===== src/rtl/ibex_cx_ctrl.sv =====
// ibex_cx_ctrl: sequences CX_REG/CX_IMM/CX_FLEX instructions to composable extension units with timeout, kill and drain handling.
module ibex_cx_ctrl #(
  parameter int NUM_CXU = 4,
  parameter int TIMEOUT = 255
) (
  input  logic               clk_i,
  input  logic               rst_i,
  input  logic               cx_valid_i,
  input  logic [1:0]         cx_kind_i,
  input  logic [9:0]         cx_funct_i,
  input  logic [31:0]        cx_op_a_i,
  input  logic [31:0]        cx_op_b_i,
  input  logic [7:0]         cx_idx_i,
  input  logic               mcx_en_i,
  input  logic               kill_i,
  output logic               cx_stall_o,
  output logic               cx_we_o,
  output logic [31:0]        cx_result_o,
  output logic               cx_illegal_o,
  output logic               cx_stat_we_o,
  output logic [31:0]        cx_stat_o,
  output logic               cxu_req_valid_o,
  output logic [NUM_CXU-1:0] cxu_sel_o,
  output logic [1:0]         cxu_req_kind_o,
  output logic [9:0]         cxu_req_funct_o,
  output logic [31:0]        cxu_req_a_o,
  output logic [31:0]        cxu_req_b_o,
  input  logic               cxu_req_ready_i,
  input  logic               cxu_resp_valid_i,
  input  logic [31:0]        cxu_resp_data_i,
  input  logic               cxu_resp_err_i
);
  typedef enum logic [2:0] {IDLE, REQ, RESP, DONE, DRAIN} state_t;
  state_t state, state_nxt;
  logic [1:0] kind;
  logic [9:0] funct;
  logic [31:0] op_a, op_b, data;
  logic [7:0] idx, cnt;
  logic err, tout, drn;
  logic bad, accept, hit;
  assign bad = !mcx_en_i || int'(cx_idx_i) >= NUM_CXU || cx_kind_i == 2'b11;
  assign accept = state == IDLE && cx_valid_i && !kill_i && !bad;
  // hit marks the TIMEOUT-th cycle spent in REQ+RESP
  assign hit = cnt + 8'd1 == 8'(TIMEOUT);
  always_comb begin
    state_nxt = state;
    case (state)
      IDLE: state_nxt = accept ? REQ : IDLE;
      REQ: begin
        if (kill_i) state_nxt = cxu_req_ready_i ? DRAIN : IDLE;
        else if (hit) state_nxt = DONE;
        else if (cxu_req_ready_i) state_nxt = RESP;
      end
      RESP: begin
        if (kill_i) state_nxt = cxu_resp_valid_i ? IDLE : DRAIN;
        else if (cxu_resp_valid_i || hit) state_nxt = DONE;
      end
      DONE: state_nxt = drn ? DRAIN : IDLE;
      DRAIN: state_nxt = cxu_resp_valid_i ? IDLE : DRAIN;
      default: state_nxt = IDLE;
    endcase
  end
  always_ff @(posedge clk_i) begin
    if (rst_i) begin
      state <= IDLE;
      kind <= '0;
      funct <= '0;
      op_a <= '0;
      op_b <= '0;
      idx <= '0;
      cnt <= '0;
      data <= '0;
      err <= 1'b0;
      tout <= 1'b0;
      drn <= 1'b0;
    end else begin
      state <= state_nxt;
      if (accept) begin
        kind <= cx_kind_i;
        funct <= cx_funct_i;
        op_a <= cx_op_a_i;
        op_b <= cx_op_b_i;
        idx <= cx_idx_i;
        cnt <= '0;
        data <= '0;
        err <= 1'b0;
        tout <= 1'b0;
        drn <= 1'b0;
      end
      if (state == REQ || state == RESP) cnt <= cnt + 8'd1;
      // a request accepted on the timeout cycle leaves a response in flight
      if (state == REQ && !kill_i && hit) begin
        tout <= 1'b1;
        drn <= cxu_req_ready_i;
      end
      if (state == RESP && !kill_i) begin
        if (cxu_resp_valid_i) begin
          data <= cxu_resp_data_i;
          err <= cxu_resp_err_i;
        end else if (hit) begin
          tout <= 1'b1;
          drn <= 1'b1;
        end
      end
    end
  end
  assign cx_illegal_o = state == IDLE && cx_valid_i && !kill_i && bad;
  assign cx_stall_o = accept || state == REQ || state == RESP;
  assign cxu_req_valid_o = state == REQ;
  assign cxu_sel_o = state == REQ ? NUM_CXU'(1) << idx : '0;
  assign cxu_req_kind_o = kind;
  assign cxu_req_funct_o = funct;
  assign cxu_req_a_o = op_a;
  assign cxu_req_b_o = op_b;
  assign cx_we_o = state == DONE && !kill_i;
  assign cx_stat_we_o = state == DONE;
  assign cx_result_o = state == DONE && !err && !tout ? data : '0;
  assign cx_stat_o = state == DONE ? {16'b0, idx, 6'b0, tout, err} : '0;
endmodule

===== config.mk =====
export PLATFORM = asap7
export DESIGN_NAME = ibex_cx_ctrl
export DESIGN_NICKNAME = d
export VERILOG_FILES = /design/src/rtl/ibex_cx_ctrl.sv
export SDC_FILE = /design/constraint.sdc
export NUM_CORES = 1
export LEC_CHECK = 0
export BUFFER_PORTS_ARGS = -buffer_cell BUFx2_ASAP7_75t_R
export CAP_MARGIN = 20
export CORE_MARGIN = 3
export CORE_UTILIZATION = 44
export CORNER = BC
export DETAILED_ROUTE_END_ITERATION = 10
export HOLD_SLACK_MARGIN = 6.0
export PLACE_DENSITY = 0.8
export SETUP_SLACK_MARGIN = 15.0
export SYNTH_ARGS = -nofsm -noshare
export SYNTH_HDL_FRONTEND = slang
export SYNTH_SLANG_ARGS = --single-unit

===== constraint.sdc =====
# times in ps, capacitances in fF
create_clock -name clk_i -period 490 [get_ports clk_i]
set_input_delay 122.5 -clock clk_i [delete_from_list [all_inputs] [get_ports clk_i]]
set_output_delay 122.5 -clock clk_i [all_outputs]
set_load 5 [all_outputs]

===== asap7_excerpts/config.mk =====
# Some lines of asap7/config.mk
# A value set with ?= is a default, which the design's own settings replace.
export DONT_USE_CELLS          = *x1p*_ASAP7* *xp*_ASAP7*
export DONT_USE_CELLS          += SDF* ICG*
export MIN_ROUTING_LAYER       ?= M2
export MIN_CLK_ROUTING_LAYER   ?= M4
export MAX_ROUTING_LAYER       ?= M7

===== asap7_excerpts/tech.lef =====
# Some lines of asap7/lef/asap7_tech_1x_201209.lef
LAYER M2
  TYPE ROUTING ;
  DIRECTION HORIZONTAL ;
  WIDTH 0.018 ;
  PITCH 0.045 0.036 ;
END M2
LAYER M3
  TYPE ROUTING ;
  DIRECTION VERTICAL ;
  PITCH 0.036 ;
  WIDTH 0.018 ;
END M3
LAYER M4
  TYPE ROUTING ;
  DIRECTION HORIZONTAL ;
  PITCH 0.048 ;
  WIDTH 0.024 ;
END M4
LAYER M5
  TYPE ROUTING ;
  DIRECTION VERTICAL ;
  PITCH 0.048 ;
  WIDTH 0.024 ;
END M5
LAYER M6
  TYPE ROUTING ;
  DIRECTION HORIZONTAL ;
  PITCH 0.064 ;
  WIDTH 0.032 ;
END M6
LAYER M7
  TYPE ROUTING ;
  DIRECTION VERTICAL ;
  PITCH 0.064 ;
  WIDTH 0.032 ;
  TYPE ROUTING ;
  DIRECTION VERTICAL ;
END M7
# Some lines of asap7/lef/asap7sc7p5t_28_R_1x_220121a.lef
SITE asap7sc7p5t
  CLASS CORE ;
  SIZE 0.054 BY 0.270 ;
END asap7sc7p5t

===== asap7_excerpts/setRC.tcl =====
# Some lines of asap7/setRC.tcl
# kohm/um and fF/um, for estimates until the routed wires are extracted.
set_layer_rc -layer M2 -resistance 4.62311E-02 -capacitance 1.84542E-01
set_layer_rc -layer M3 -resistance 3.63251E-02 -capacitance 1.53955E-01
set_layer_rc -layer M4 -resistance 2.03083E-02 -capacitance 1.89434E-01
set_layer_rc -layer M5 -resistance 1.93005E-02 -capacitance 1.71593E-01
set_layer_rc -layer M6 -resistance 1.18619E-02 -capacitance 1.76146E-01
set_layer_rc -layer M7 -resistance 1.25311E-02 -capacitance 1.47030E-01
set_wire_rc -signal -resistance 3.23151E-02 -capacitance 1.73323E-01
set_wire_rc -clock -resistance 5.13971E-02 -capacitance 1.44549E-01

===== asap7_excerpts/cells.lib =====
/* Excerpt of the cell library that the flow read, with its values unchanged. Cells: for some kinds
   of gate, the type with the most instances after synthesis (run 1). Some cells of the worst setup
   path after synthesis (run 1) are included. Delay tables are given for some arcs of that path, cut
   to the rows and columns near its slews and loads. All files have the units and conditions of the
   first. Other cells, attributes and tables are omitted. */
/* asap7/lib/NLDM/asap7sc7p5t_AO_RVT_FF_nldm_211120.lib.gz */
library (asap7sc7p5t_AO_RVT_FF_nldm_211120) {
  delay_model : table_lookup;
  capacitive_load_unit (1,ff);
  leakage_power_unit : "1pW";
  time_unit : "1ps";
  voltage_unit : "1V";
  nom_temperature : 0;
  nom_voltage : 0.77;
  operating_conditions (PVT_0P77V_0C) {
    process : 1;
    temperature : 0;
    voltage : 0.77;
  }
  cell (AO21x1_ASAP7_75t_R) {
    area : 0.08748;
    leakage_power () {
      value : 82.0151;
    }
    pin (Y) {
      direction : output;
      function : "(A1 * A2) + (B)";
      max_capacitance : 46.08;
    }
    pin (A1) {
      direction : input;
      capacitance : 0.620008;
      rise_capacitance : 0.620008;
      fall_capacitance : 0.611597;
    }
    pin (A2) {
      direction : input;
      capacitance : 0.634173;
      rise_capacitance : 0.634173;
      fall_capacitance : 0.634001;
    }
    pin (B) {
      direction : input;
      capacitance : 0.634463;
      rise_capacitance : 0.626818;
      fall_capacitance : 0.634463;
    }
  }
}
/* asap7/lib/NLDM/asap7sc7p5t_INVBUF_RVT_FF_nldm_220122.lib.gz */
library (asap7sc7p5t_INVBUF_RVT_FF_nldm_211120) {
  lu_table_template (delay_template_7x7_x1) {
    variable_1 : input_net_transition;
    variable_2 : total_output_net_capacitance;
  }
  cell (BUFx2_ASAP7_75t_R) {
    area : 0.0729;
    leakage_power () {
      value : 86.9786;
    }
    pin (Y) {
      direction : output;
      function : "A";
      max_capacitance : 92.16;
    }
    pin (A) {
      direction : input;
      capacitance : 0.577042;
      rise_capacitance : 0.577042;
      fall_capacitance : 0.576706;
    }
  }
  cell (BUFx6f_ASAP7_75t_R) {
    area : 0.1458;
    pin (Y) {
      direction : output;
      function : "A";
      max_capacitance : 184.32;
      timing () {
        related_pin : "A";
        timing_sense : positive_unate;
        timing_type : combinational;
        cell_fall (delay_template_7x7_x1) {
          index_1 ("10, 20, 40");
          index_2 ("2.88, 5.76, 11.52, 23.04");
          values ( \
            "13.3651, 14.9841, 17.745, 22.5971", \
            "16.4406, 18.0847, 20.795, 25.6444", \
            "20.8547, 22.59, 25.426, 30.38" \
          );
        }
      }
    }
    pin (A) {
      direction : input;
      capacitance : 1.33316;
      rise_capacitance : 1.33316;
      fall_capacitance : 1.32962;
    }
  }
  cell (INVx1_ASAP7_75t_R) {
    area : 0.04374;
    leakage_power () {
      value : 32.6162;
    }
    pin (Y) {
      direction : output;
      function : "!A";
      max_capacitance : 46.08;
      timing () {
        related_pin : "A";
        timing_sense : negative_unate;
        timing_type : combinational;
        cell_rise (delay_template_7x7_x1) {
          index_1 ("5, 10, 20");
          index_2 ("2.88, 5.76");
          values ( \
            "10.9386, 18.4988", \
            "12.5882, 20.1878", \
            "16.0743, 23.6779" \
          );
        }
      }
    }
    pin (A) {
      direction : input;
      capacitance : 0.683716;
      rise_capacitance : 0.683678;
      fall_capacitance : 0.683716;
    }
  }
}
/* asap7/lib/NLDM/asap7sc7p5t_OA_RVT_FF_nldm_211120.lib.gz */
library (asap7sc7p5t_OA_RVT_FF_nldm_211120) {
  lu_table_template (delay_template_7x7_x1) {
    variable_1 : input_net_transition;
    variable_2 : total_output_net_capacitance;
  }
  cell (OA211x2_ASAP7_75t_R) {
    area : 0.11664;
    leakage_power () {
      value : 109.87;
    }
    pin (Y) {
      direction : output;
      function : "(A1 * B * C) + (A2 * B * C)";
      max_capacitance : 92.16;
    }
    pin (A1) {
      direction : input;
      capacitance : 0.541166;
      rise_capacitance : 0.536639;
      fall_capacitance : 0.541166;
    }
    pin (A2) {
      direction : input;
      capacitance : 0.570419;
      rise_capacitance : 0.570067;
      fall_capacitance : 0.570419;
    }
    pin (B) {
      direction : input;
      capacitance : 0.437017;
      rise_capacitance : 0.437017;
      fall_capacitance : 0.430291;
    }
    pin (C) {
      direction : input;
      capacitance : 0.447261;
      rise_capacitance : 0.447261;
      fall_capacitance : 0.439142;
    }
  }
  cell (OA21x2_ASAP7_75t_R) {
    area : 0.10206;
    pin (Y) {
      direction : output;
      function : "(A1 * B) + (A2 * B)";
      max_capacitance : 92.16;
      timing () {
        related_pin : "A2";
        timing_sense : positive_unate;
        timing_type : combinational;
        cell_fall (delay_template_7x7_x1) {
          index_1 ("10, 20, 40");
          index_2 ("2.88, 5.76");
          values ( \
            "20.7219, 24.8418", \
            "23.7336, 27.8441", \
            "28.526, 32.736" \
          );
        }
      }
    }
    pin (A1) {
      direction : input;
      capacitance : 0.618357;
      rise_capacitance : 0.61012;
      fall_capacitance : 0.618357;
    }
    pin (A2) {
      direction : input;
      capacitance : 0.64849;
      rise_capacitance : 0.64849;
      fall_capacitance : 0.648421;
    }
    pin (B) {
      direction : input;
      capacitance : 0.636321;
      rise_capacitance : 0.636321;
      fall_capacitance : 0.629252;
    }
  }
}
/* asap7/lib/NLDM/asap7sc7p5t_SIMPLE_RVT_FF_nldm_211120.lib.gz */
library (asap7sc7p5t_SIMPLE_RVT_FF_nldm_250407) {
  lu_table_template (delay_template_7x7) {
    variable_1 : input_net_transition;
    variable_2 : total_output_net_capacitance;
  }
  cell (OR3x1_ASAP7_75t_R) {
    area : 0.08748;
    pin (Y) {
      direction : output;
      function : "(A) + (B) + (C)";
      max_capacitance : 46.08;
      timing () {
        related_pin : "C";
        timing_sense : positive_unate;
        timing_type : combinational;
        cell_fall (delay_template_7x7) {
          index_1 ("5, 10, 20");
          index_2 ("0.72, 1.44, 2.88");
          values ( \
            "19.7481, 22.3152, 26.5745", \
            "20.6325, 23.1986, 27.4568", \
            "22.3352, 24.8895, 29.1497" \
          );
        }
      }
    }
    pin (A) {
      direction : input;
      capacitance : 0.653695;
      rise_capacitance : 0.653695;
      fall_capacitance : 0.652467;
    }
    pin (B) {
      direction : input;
      capacitance : 0.613187;
      rise_capacitance : 0.60146;
      fall_capacitance : 0.613187;
    }
    pin (C) {
      direction : input;
      capacitance : 0.646268;
      rise_capacitance : 0.633163;
      fall_capacitance : 0.646268;
    }
  }
  cell (OR5x1_ASAP7_75t_R) {
    area : 0.11664;
    pin (Y) {
      direction : output;
      function : "(A) + (B) + (C) + (D) + (E)";
      max_capacitance : 46.08;
      timing () {
        related_pin : "D";
        timing_sense : positive_unate;
        timing_type : combinational;
        cell_fall (delay_template_7x7) {
          index_1 ("5, 10, 20");
          index_2 ("1.44, 2.88, 5.76");
          values ( \
            "34.1902, 39.3472, 47.8413", \
            "35.1254, 40.2692, 48.7728", \
            "36.7786, 41.9195, 50.4247" \
          );
        }
      }
    }
    pin (A) {
      direction : input;
      capacitance : 0.56734;
      rise_capacitance : 0.56734;
      fall_capacitance : 0.565436;
    }
    pin (B) {
      direction : input;
      capacitance : 0.522478;
      rise_capacitance : 0.511084;
      fall_capacitance : 0.522478;
    }
    pin (C) {
      direction : input;
      capacitance : 0.520474;
      rise_capacitance : 0.508527;
      fall_capacitance : 0.520474;
    }
    pin (D) {
      direction : input;
      capacitance : 0.52088;
      rise_capacitance : 0.508005;
      fall_capacitance : 0.52088;
    }
    pin (E) {
      direction : input;
      capacitance : 0.561649;
      rise_capacitance : 0.547954;
      fall_capacitance : 0.561649;
    }
  }
}
/* asap7/lib/NLDM/asap7sc7p5t_SEQ_RVT_FF_nldm_220123.lib */
library (asap7sc7p5t_SEQ_RVT_FF_nldm_220123) {
  cell (DFFHQNx1_ASAP7_75t_R) {
    area : 0.2916;
    leakage_power () {
      value : 150.698;
    }
    pin (QN) {
      direction : output;
      function : "IQN";
      max_capacitance : 46.08;
    }
    pin (CLK) {
      direction : input;
      capacitance : 0.52201;
      rise_capacitance : 0.517449;
      fall_capacitance : 0.52201;
    }
    pin (D) {
      direction : input;
      capacitance : 0.62135;
      rise_capacitance : 0.62135;
      fall_capacitance : 0.619256;
    }
    ff (IQN,IQNN) {
      clocked_on : "CLK";
      next_state : "!D";
    }
  }
}

* After elaboration in Yosys (flattened, before gate mapping) *
Index checks and enable logic that the tools add are counted.
Widths: inputs -> output; s select.

word-level totals
  logic and storage cells = 77
  output and inout bits = 149
  input bits = 124
  bits in registers = 130

operators by class
  add/subtract/negate cells = 1
  shifts and indexed selects = 1
  multiplexer cells = 31
  equal/unequal tests = 8
  $lt $le $gt $ge = 1
  reduce and logical (&&, ||, !) cells = 24

operators by type and width
  operator             count
  $mux 32              4
  $mux 3               8
  $mux 16              1
  $mux 8               2
  $pmux 3 s5           1
  $mux 1               14
  $logic_and 1x1->1    10
  $add 8x1->8 const B  1
  $eq 8x8->1 const B   1
  $ge 8x3->1 const B   1
  $shl 1x8->4 const A  1
  $eq 3x2->1 const B   2
  $logic_or 1x1->1     6
  $logic_not 1->1      5
  $mux 4               1
  $ne 4x2->1 const B   1
  $eq 3x1->1 const B   1
  $eq 3x3->1 const B   1
  $logic_not 3->1      1
  $ne 3x3->1 const B   1
  $eq 2x2->1 const B   1
  $reduce_and 2->1     1
  $reduce_bool 2->1    1

* Depth between registers and ports, before layout *
Gate-level depths: netlist (run 1).

  depth after elaboration = 10
  mapped depth = 7
  depth with buffers taken out = 4

* Least setup slack after synthesis (run 1) *
No wires, ideal clock.

  path type = input port to output port
  start point = input cx_idx_i[4]
  end point = output cx_stall_o
  arrival = 238.6 ps
  path slack = 128.9 ps
  required time = 367.5 ps
  buffers on the path = 1
  cell stages on the path = 5
  cell sequence = OR3x1 > OR5x1 > BUFx6f > OA21x2 > INVx1

on the way
  longest elaborated chain between the ends = 7

RTL lines
  item                           line  RTL
  from (decl)                    13    input logic [7:0] cx_idx_i,
  $ge 8x3->1                     41    assign bad = !mcx_en_i || int'(cx_idx_i) >= NUM_CXU || cx_kind_i == 2'b11;
  $logic_or 1x1->1 (2 in a row)  41
  $logic_not 1->1                42    assign accept = state == IDLE && cx_valid_i && !kill_i && !bad;
  $logic_and 1x1->1              42
  $logic_or 1x1->1 (2 in a row)  108   assign cx_stall_o = accept || state == REQ || state == RESP;
  to (decl)                      16    output logic cx_stall_o,

No other way between the ends.

* Worst setup path in the final report (run 1) *
  start point = register state[2]
  end point = output cx_result_o[20]

on the way
  longest elaborated chain between the ends = 4

RTL lines
  item                            line  RTL
  from (decl)                     34    state_t state, state_nxt;
  from (signal assigned)          77    state <= state_nxt;
  $eq 3x2->1                      117   assign cx_result_o = state == DONE && !err && !tout ? data : '0;
  $logic_and 1x1->1 (2 in a row)  117
  $mux 32                         117
  to (decl)                       18    output logic [31:0] cx_result_o,

No other way between the ends.

* Cells and area after synthesis (run 1), for the excerpt's cell types *
cells by type
  cell              count  total area (µm²)
  DFFHQNx1          130    37.908
  INVx1             124    5.424
  OA211x2           119    13.880
  AO21x1            84     7.348
  BUFx2             56     4.082
  OA21x2            40     4.082
  OR5x1             7      0.816
  BUFx6f            6      0.875
  OR3x1             6      0.525
  other types (23)  167    16.155
  all cells         739    91.096

* Worst setup path after synthesis (run 1), arc by arc *
No wires, ideal clock.

start of the path
  path type = input port to output port
  input arrival = 122.5 ps

arc by arc
  cell    timing arc  edge in and out  input transition (ps)  load (fF)  arc delay (ps)
  OR3x1   C -> Y      fall -> fall     0.0                    1.15       20.4
  OR5x1   D -> Y      fall -> fall     10.7                   1.91       36.9
  BUFx6f  A -> Y      fall -> fall     17.7                   7.74       18.3
  OA21x2  A2 -> Y     fall -> fall     10.2                   3.29       21.4
  INVx1   A -> Y      fall -> rise     12.7                   5.00       19.1

end of the path
  arrival = 238.6 ps
  required time = 367.5 ps
  path slack = 128.9 ps

==> flow_summary.json, run 1 <==
{
  "cts_setup_buffers": 0,
  "ctsResizeCount": 0,
  "r2r_end": "idx[4]",
  "maxSlewViolCount": 0,
  "synth_area_leaders": "DFFHQNx1 (42%), OA211x2 (15%), AO21x1 (8.1%)",
  "rsz0062_at_grt": "false",
  "cp_common_cell": "OR3x1",
  "die_w_um": 20.4,
  "yosysSeqAreaShare_pct": 41.6,
  "synth_most_common_cell": "DFFHQNx1",
  "synthXorXnorAreaFrac_pct": 0.176,
  "die_height_um": 20.4,
  "clock_sinks": 130,
  "critPathMaxFanout": 16,
  "fmax_ghz": 2.24,
  "p_per_area_nw_per_um2": 8670,
  "nNetsFinal": 1078,
  "maxSlewHeadroom_pct": 26.9,
  "m2_length_um": 827,
  "critPathLaunch": "state[2]",
  "core-area_um2": 202,
  "fin_crit_ps": 446,
  "area_growth_syn_to_layout_pct": 26.4,
  "slowest_delay_ps": 56,
  "hold_end": "idx[6]",
  "reg2reg_slack_ps": 204,
  "ys_types": 32,
  "antenna_left": 0,
  "ys_seq_elements": 130,
  "drt_iter0_drc": 210,
  "crit_chain": "INVx2, OR3x1, BUFx3, OR3x1, BUFx6f, NOR2x1, BUFx2",
  "start_util_pct": 45.2,
  "yosysTopAreaCell": "DFFHQNx1",
  "drc": 0,
  "hold_depth": 1,
  "cp.required_ps": 368,
  "first_pass_iters": 4,
  "synth_common_cells": "DFFHQNx1 (130), INVx1 (124), OA211x2 (119)",
  "min_from": "idx[6]",
  "r2r_cells": 4,
  "synth.cell_area_um2": 91.1,
  "grt_max_degree": 89,
  "cts_root_buf": "BUFx4",
  "io_pins": 273,
  "drt_wl_total_um": 2720,
  "status": "complete, no violations",
  "synth_top_area_share_pct": 41.6,
  "final.fill_count": 1138,
  "io_buffers": 250,
  "syn_inst": 739,
  "syn_avg_cell_area_um2": 0.123,
  "num_antenna_cells": 0,
  "startpoint_type": "flip-flop",
  "track_usage_pct": 7.56,
  "setup_viol": 0,
  "wire_per_inst_um": 2.54,
  "ctsLongestPathBuffers": 2,
  "crit_arrival_ps": 323,
  "drive_gt1_share_pct": 52.4,
  "peakVddDrop_v": 0.00342,
  "dieArea_um2": 416,
  "m3WireLength_um": 1080,
  "crit_type": "flip-flop to output pin",
  "worstMarginPinSlew_ps": 234,
  "clk_latency_ps": 62,
  "cp_slowest_cell": "DFFHQNx1",
  "yosys_warnings": 1,
  "clk_pin_slew_ps": 13,
  "setup_tns_ps": 0,
  "hold_path.class": "flip-flop to flip-flop",
  "drt-vias-per-instance": 6.87,
  "cts_buffers": 17,
  "final_util_pct": 57.1,
  "top_layer": "M5",
  "synthAdderAreaFrac_pct": 0,
  "final_hold_viol_count": 0,
  "grt_overflow_total": 0,
  "endpoint_kind": "output pin",
  "gp_congestion": 0.563,
  "dp_hpwl_um": 2100,
  "cts_hold_buffers": 0,
  "timing.rr.start": "state[0]",
  "vias": 7358,
  "std_cell_rows": 52,
  "fin_crit_sh_pct": 91.0,
  "htree_levels": 4,
  "synth_comb_area_leader": "compound AO/OA/AOI/OAI gates",
  "finClkSkew_ps": 3.71,
  "synthSimpleGateAreaFrac_pct": 14.0,
  "grt_pass1_vias": 6852,
  "cts_tree": "done",
  "m4WireLength_um": 447,
  "grt_pass1_wl_um": 3920,
  "p_leak_nw": 79.1,
  "synth_compound_area_share_pct": 30.2,
  "ys_async_sr_fraction_pct": 0,
  "ys.flop_type": "DFFHQNx1",
  "cap_violations": 0
}
report_power, final:
group	switching (mW)	internal [mW]	leakage [nW]
clock	0.199	0.347	6.38
combinational	0.0295	0.0212	51.2
sequential	0.000176	0.401	21.5
total	0.229	0.769	79.1
through the flow:
step | worst slack [ps] | power (mW) | cells | hold slack, ps | cell area [um2]
after floorplan | 129 | 0.447 | 760 | 39.3 | 92.0
after detailed placement | 97.4 | 0.465 | 1039 | 41.5 | 107
after global placement | 97.8 | 0.464 | 1039 | 41.2 | 107
final | 44.2 | 0.998 | 1071 | 42.2 | 115
after global routing | 31.0 | 1.02 | 1071 | 44.0 | 115
after CTS | 45.2 | 1.00 | 1071 | 42.1 | 115
cells in the final DEF (no fill, tap or decap):
cell type and instances:
BUFx2 251, DFFHQNx1 130, INVx1 123, OA211x2 119
AO21x1 84, NOR2x1 53, OA21x2 40, AND2x2 39
TIELOx1 22, BUFx10 16, BUFx3 10, AND3x1 9
OR5x1 7, OAI21x1 7, OR3x1 6, OR4x1 6
BUFx24 5, CKINVDCx5p33 5, INVx2 3, OR2x2 3
AND4x1 3, AOI21x1 3, OA31x2 3, INVx3 2
AND5x2 2, AND5x1 2, NOR3x1 2, INVx6 2
BUFx6f 2, NAND3x1 1, XNOR2x2 1, NAND2x1 1
NAND2x2 1, AO32x1 1, OA221x2 1, BUFx4 1
INVx8 1
worst max path at each step:
| stage | cells past startpoint | endpoint | slack, ps |
|---|---|---|---|
| after global placement | 6 | cx_illegal_o | 98 |
| after detailed placement | 6 | cx_illegal_o | 97 |
| final | 7 | cx_result_o[20] | 44 |
| after floorplan | 5 | cx_stall_o | 129 |
| after CTS | 7 | cx_result_o[15] | 45 |
| after global routing | 7 | cx_result_o[15] | 31 |
state kept, by name, indices dropped and copies added (netlist names):
signal,cells
cxu_req_a_o,32
cxu_req_b_o,32
data,32
cxu_req_funct_o,10
cnt,8
idx,8
state,3
cxu_req_kind_o,2
drn,1
err,1
tout,1
logic make-up (layout without fill, tap and decap cells):
logic type | count (synthesis) | count (layout)
AND/OR/NAND/NOR | 135 | 135
AO/OA/AOI/OAI | 258 | 258
flip-flops | 130 | 130
buffers and inverters | 214 | 421
XOR/XNOR | 1 | 1
other | 1 | 22
per-layer routing:
metal | vias up | global-route usage [%]
M2 | 3758 | 13.5
M5 | 0 | 5.68
M6 | 0 | 0
M4 | 199 | 6.08
M7 | - | 0
M1 | 2874 | -
M3 | 527 | 12.7
area by class of cell:
type	instances	area [um2]	share of cell area (%)
multi-input combinational	394	40.5	35.2
inverter	127	5.63	4.89
tap	104	3.03	2.63
sequential	130	37.9	32.9
tie	22	0.962	0.836
clock buffer	23	5.63	4.89
clock inverter	9	2.06	1.79
timing repair buffer	262	19.4	16.8
worst max-delay path, delay by kind of cell (launching register included):
kind	cells	cell delay, ps
buffers and inverters	4	101
flip-flops	1	56
AND/OR/NAND/NOR	3	88
Note: power is estimated with default switching activity, not from simulation.
==> inputs of run 2 (changes only) <==
- CELL_PAD_IN_SITES_DETAIL_PLACEMENT: not set -> 1
- CELL_PAD_IN_SITES_GLOBAL_PLACEMENT: not set -> 2
- CORE_UTILIZATION: 44 -> 33
- PLACE_DENSITY: 0.8 -> 0.95
==> flow_summary.json, run 2 (synthesized netlist as in run 1, its figures left out) <==
{
  "drt_wl_total_um": 2990,
  "grt_overflow_total": 0,
  "fmax_ghz": 2.30,
  "start_util_pct": 33.9,
  "track_usage_pct": 6.82,
  "r2r_end": "cxu_req_a_o[29]",
  "reg2reg_slack_ps": 218,
  "io_buffers": 250,
  "timing.rr.start": "state[0]",
  "clk_latency_ps": 64,
  "nNetsFinal": 1074,
  "endpoint_kind": "output pin",
  "min_from": "idx[5]",
  "worstMarginPinSlew_ps": 230,
  "ctsResizeCount": 0,
  "gp_congestion": 0.529,
  "fin_crit_sh_pct": 88.8,
  "grt_max_degree": 92,
  "m4_usage_pct": 4.62,
  "drive_gt1_share_pct": 52.2,
  "layout_common_cells": "BUFx2 (251), DFFHQNx1 (130), INVx1 (123), OA211x2 (119), AO21x1 (84)",
  "rsz0062_at_grt": "false",
  "hold_path.class": "flip-flop to flip-flop",
  "drt-vias-per-instance": 6.72,
  "place_area_um2": 108,
  "finClkSkew_ps": 6.00,
  "htree_levels": 4,
  "final_hold_viol_count": 0,
  "cts_tree": "done",
  "dp_slack_ps": 85.6,
  "io_pins": 273,
  "startpoint_type": "flip-flop",
  "hold_depth": 1,
  "vias": 7280,
  "final.fill_count": 1759,
  "fin_crit_ps": 435,
  "dp_hpwl_um": 2290,
  "grt_pass1_wl_um": 4280,
  "cts_buffers": 17,
  "std_cell_rows": 60,
  "fin_hold_ws_ps": 41.4,
  "clk_pin_slew_ps": 14,
  "first_pass_iters": 4,
  "hold_end": "idx[5]",
  "core-area_um2": 269,
  "m3_usage_pct": 12.2,
  "fin_area_um2": 115,
  "dieArea_um2": 511,
  "wire_per_inst_um": 2.76,
  "setup_tns_ps": 0,
  "clock_sinks": 130,
  "setup_viol": 0,
  "layout_commonest_cell": "BUFx2",
  "die_height_um": 22.6,
  "die_w_um": 22.6,
  "drt_iter0_drc": 131,
  "critPathMaxFanout": 21,
  "use_m2_pct": 12.2,
  "crit_arrival_ps": 312,
  "num_antenna_cells": 0,
  "cts_hold_buffers": 0,
  "crit_type": "flip-flop to output pin",
  "p_leak_nw": 79.2,
  "cts_setup_buffers": 0,
  "peakVddDrop_v": 0.00330,
  "r2r_cells": 5,
  "timing.final.ws_setup_ps": 55.1,
  "ctsLongestPathBuffers": 2,
  "p_per_area_nw_per_um2": 8970,
  "busiest_layer": "M2",
  "maxSlewViolCount": 0,
  "cap_violations": 0,
  "grt_pass1_vias": 7034,
  "area_growth_syn_to_layout_pct": 26.4,
  "maxSlewHeadroom_pct": 28.0,
  "status": "complete, no violations",
  "cts_root_buf": "BUFx4",
  "drc": 0,
  "cp.required_ps": 368,
  "antenna_left": 0
}
## run 2: cell types whose count changed in the layout (fill, tap and decap cells not counted), sizes merged
cell and change:
BUF -3, CKINVDC -3, INV +2
## run 2: how the worst max path moves through the flow
stage | startpoint | end | slack, ps
2_1_floorplan | cx_idx_i[4] | cx_stall_o | 129
3_3_place_gp | cx_idx_i[4] | cx_illegal_o | 85
3_5_place_dp | cx_idx_i[3] | cx_illegal_o | 86
4_1_cts | state[2] | cx_result_o[9] | 59
5_1_grt | state[2] | cx_result_o[16] | 42
6_report | state[2] | cx_result_o[16] | 55
## run 2: layer usage
layer | wire length (um) | vias to the layer above
M6 | 0 | 0
M4 | 386 | 206
M1 | - | 2866
M2 | 985 | 3793
M5 | 354 | 0
M7 | 0 | -
M3 | 1270 | 415
## run 2: power by group
group          switching, mW  internal, mW  leakage [nW]
registers           0.000173         0.401          21.5
clock network          0.206         0.375          6.84
logic                 0.0301        0.0212          50.9
total                  0.236         0.797          79.2
## run 2: metrics by stage
| stage | cells | total power, mW | utilization (%) |
|---|---|---|---|
| 3_3_place_gp | 1051 | 0.465 | 40.1 |
| 5_1_grt | 1083 | 1.05 | 42.9 |
| 3_5_place_dp | 1051 | 0.465 | 40.1 |
| 6_report | 1083 | 1.03 | 42.9 |
| 4_1_cts | 1083 | 1.04 | 42.9 |
| 2_1_floorplan | 760 | 0.447 | - |
## run 2: area by class of cell
class | count | area, um2 | share of cell area [%]
Tap cell | 120 | 3.50 | 3.04
Multi-Input combinational cell | 394 | 40.5 | 35.2
Inverter | 127 | 5.63 | 4.89
Clock inverter | 8 | 1.43 | 1.24
Sequential cell | 130 | 37.9 | 32.9
Timing Repair Buffer | 258 | 19.2 | 16.6
Clock buffer | 24 | 6.07 | 5.27
Tie cell | 22 | 0.962 | 0.835
## run 2: worst max-delay path, cell delays in order (launching register included)
cell	delay, ps
DFFHQNx1	56
INVx2	24
OR3x1	28
OR3x1	57
BUFx6f	35
NOR2x1	12
BUFx2	21
==> inputs of run 3 (changes only) <==
- CELL_PAD_IN_SITES_DETAIL_PLACEMENT: 1 -> not set
- CELL_PAD_IN_SITES_GLOBAL_PLACEMENT: 2 -> not set
- CORE_UTILIZATION: 33 -> 55
==> flow_summary.json, run 3 (synthesized netlist as in run 1, its figures left out) <==
{
  "drt-vias-per-instance": 7.13,
  "p_leak_nw": 77.2,
  "htree_levels": 4,
  "wire_per_inst_um": 2.63,
  "final.fill_count": 761,
  "rsz0062_at_grt": "false",
  "setup_viol": 0,
  "cts_tree": "done",
  "nNetsFinal": 1074,
  "fmax_ghz": 2.47,
  "gp_congestion": 0.555,
  "drt_iter0_drc": 232,
  "drt_wl_total_um": 2770,
  "maxSlewHeadroom_pct": 36.9,
  "io_pins": 273,
  "die_w_um": 18.9,
  "drive_gt1_share_pct": 52.2,
  "track_usage_pct": 9.01,
  "hold_path.class": "flip-flop to flip-flop",
  "clock_sinks": 130,
  "register_area_um2": 37.9,
  "cap_violations": 0,
  "cts_buffers": 17,
  "finClkSkew_ps": 3.12,
  "crit_end": "cx_result_o[17]",
  "clk_latency_ps": 61,
  "layout_common_cells": "BUFx2 (251), DFFHQNx1 (130), INVx1 (123), OA211x2 (119), AO21x1 (84)",
  "p_per_area_nw_per_um2": 8200,
  "maxSlewViolCount": 0,
  "peakVddDrop_v": 0.00268,
  "final_hold_viol_count": 0,
  "core-area_um2": 159,
  "antenna_left": 0,
  "dieArea_um2": 356,
  "cts_root_buf": "BUFx4",
  "fin_crit_ps": 405,
  "io_buffers": 250,
  "grt_pass1_vias": 6888,
  "crit_arrival_ps": 283,
  "grt_pass1_wl_um": 4010,
  "r2r_end": "data[12]",
  "status": "complete, no violations",
  "worstMarginPinSlew_ps": 202,
  "cts_hold_buffers": 0,
  "r2r_cells": 4,
  "dp_slack_ps": 115,
  "ctsLongestPathBuffers": 2,
  "layout_commonest_cell": "BUFx2",
  "start_util_pct": 57.3,
  "std_cell_rows": 46,
  "multi_input_area_um2": 40.5,
  "grt_overflow_total": 0,
  "endpoint_kind": "output pin",
  "drc": 0,
  "reg2reg_slack_ps": 230,
  "cts_setup_buffers": 0,
  "first_pass_iters": 4,
  "cp.required_ps": 368,
  "critPathLaunch": "state[2]",
  "crit_type": "flip-flop to output pin",
  "dp_hpwl_um": 2120,
  "clk_pin_slew_ps": 12,
  "die_height_um": 18.9,
  "num_antenna_cells": 0,
  "ctsResizeCount": 0,
  "startpoint_type": "flip-flop",
  "setup_tns_ps": 0,
  "fin_crit_sh_pct": 82.7,
  "area_growth_syn_to_layout_pct": 23.3,
  "timing.final.ws_setup_ps": 84.6,
  "grt_max_degree": 82,
  "critPathMaxFanout": 32,
  "vias": 7515,
  "timing.rr.start": "state[1]"
}
-- run 3: how the worst min path moves through the flow --
stage                 from     end  slack, ps  cells past startpoint
floorplan           idx[5]  idx[5]         39                      1
global placement    idx[7]  idx[7]         41                      1
detailed placement  idx[7]  idx[7]         41                      1
CTS                 idx[7]  idx[7]         42                      1
global route        idx[4]  idx[4]         43                      1
finish              idx[7]  idx[7]         42                      1
-- run 3: layout make-up --
cell class / instances / area share (%)
repair buffers: 258 / 16.9
tie cells: 22 / 0.857
flip-flops and latches: 130 / 33.7
clock buffers: 23 / 4.36
well taps: 92 / 2.39
inverters: 127 / 5.01
clock inverters: 8 / 0.662
multi-input cells: 394 / 36.1
-- run 3: through the flow --
stage               area, um2  utilization (%)  power (mW)  cells  hold WS (ps)
floorplan                92.0                -       0.447    760          39.3
global placement          107             67.1       0.464   1023          40.9
detailed placement        107             67.1       0.464   1023          41.1
CTS                       112             70.7       0.924   1054          41.8
global route              112             70.7       0.939   1054          43.1
finish                    112             70.7       0.921   1054          41.8
-- run 3: critical path: stages (launching register included) --
cell	delay, ps
DFFHQNx1	57
INVx2	25
OR3x1	28
OR3x1	21
BUFx3	36
NOR2x1	15
BUFx2	23
-- run 3: report_power, final --
part / switching [mW] / total, mW / internal [mW]
Sequential: 0.000176 / 0.402 / 0.402
Combinational: 0.0296 / 0.0508 / 0.0212
Clock: 0.177 / 0.469 / 0.292
-- run 3: routing by layer --
metal,wire [um],GRT usage [%]
M2,793,15.7
M3,1200,16.1
M7,0,0
M6,0,0
M5,365,7.30
M4,413,5.64
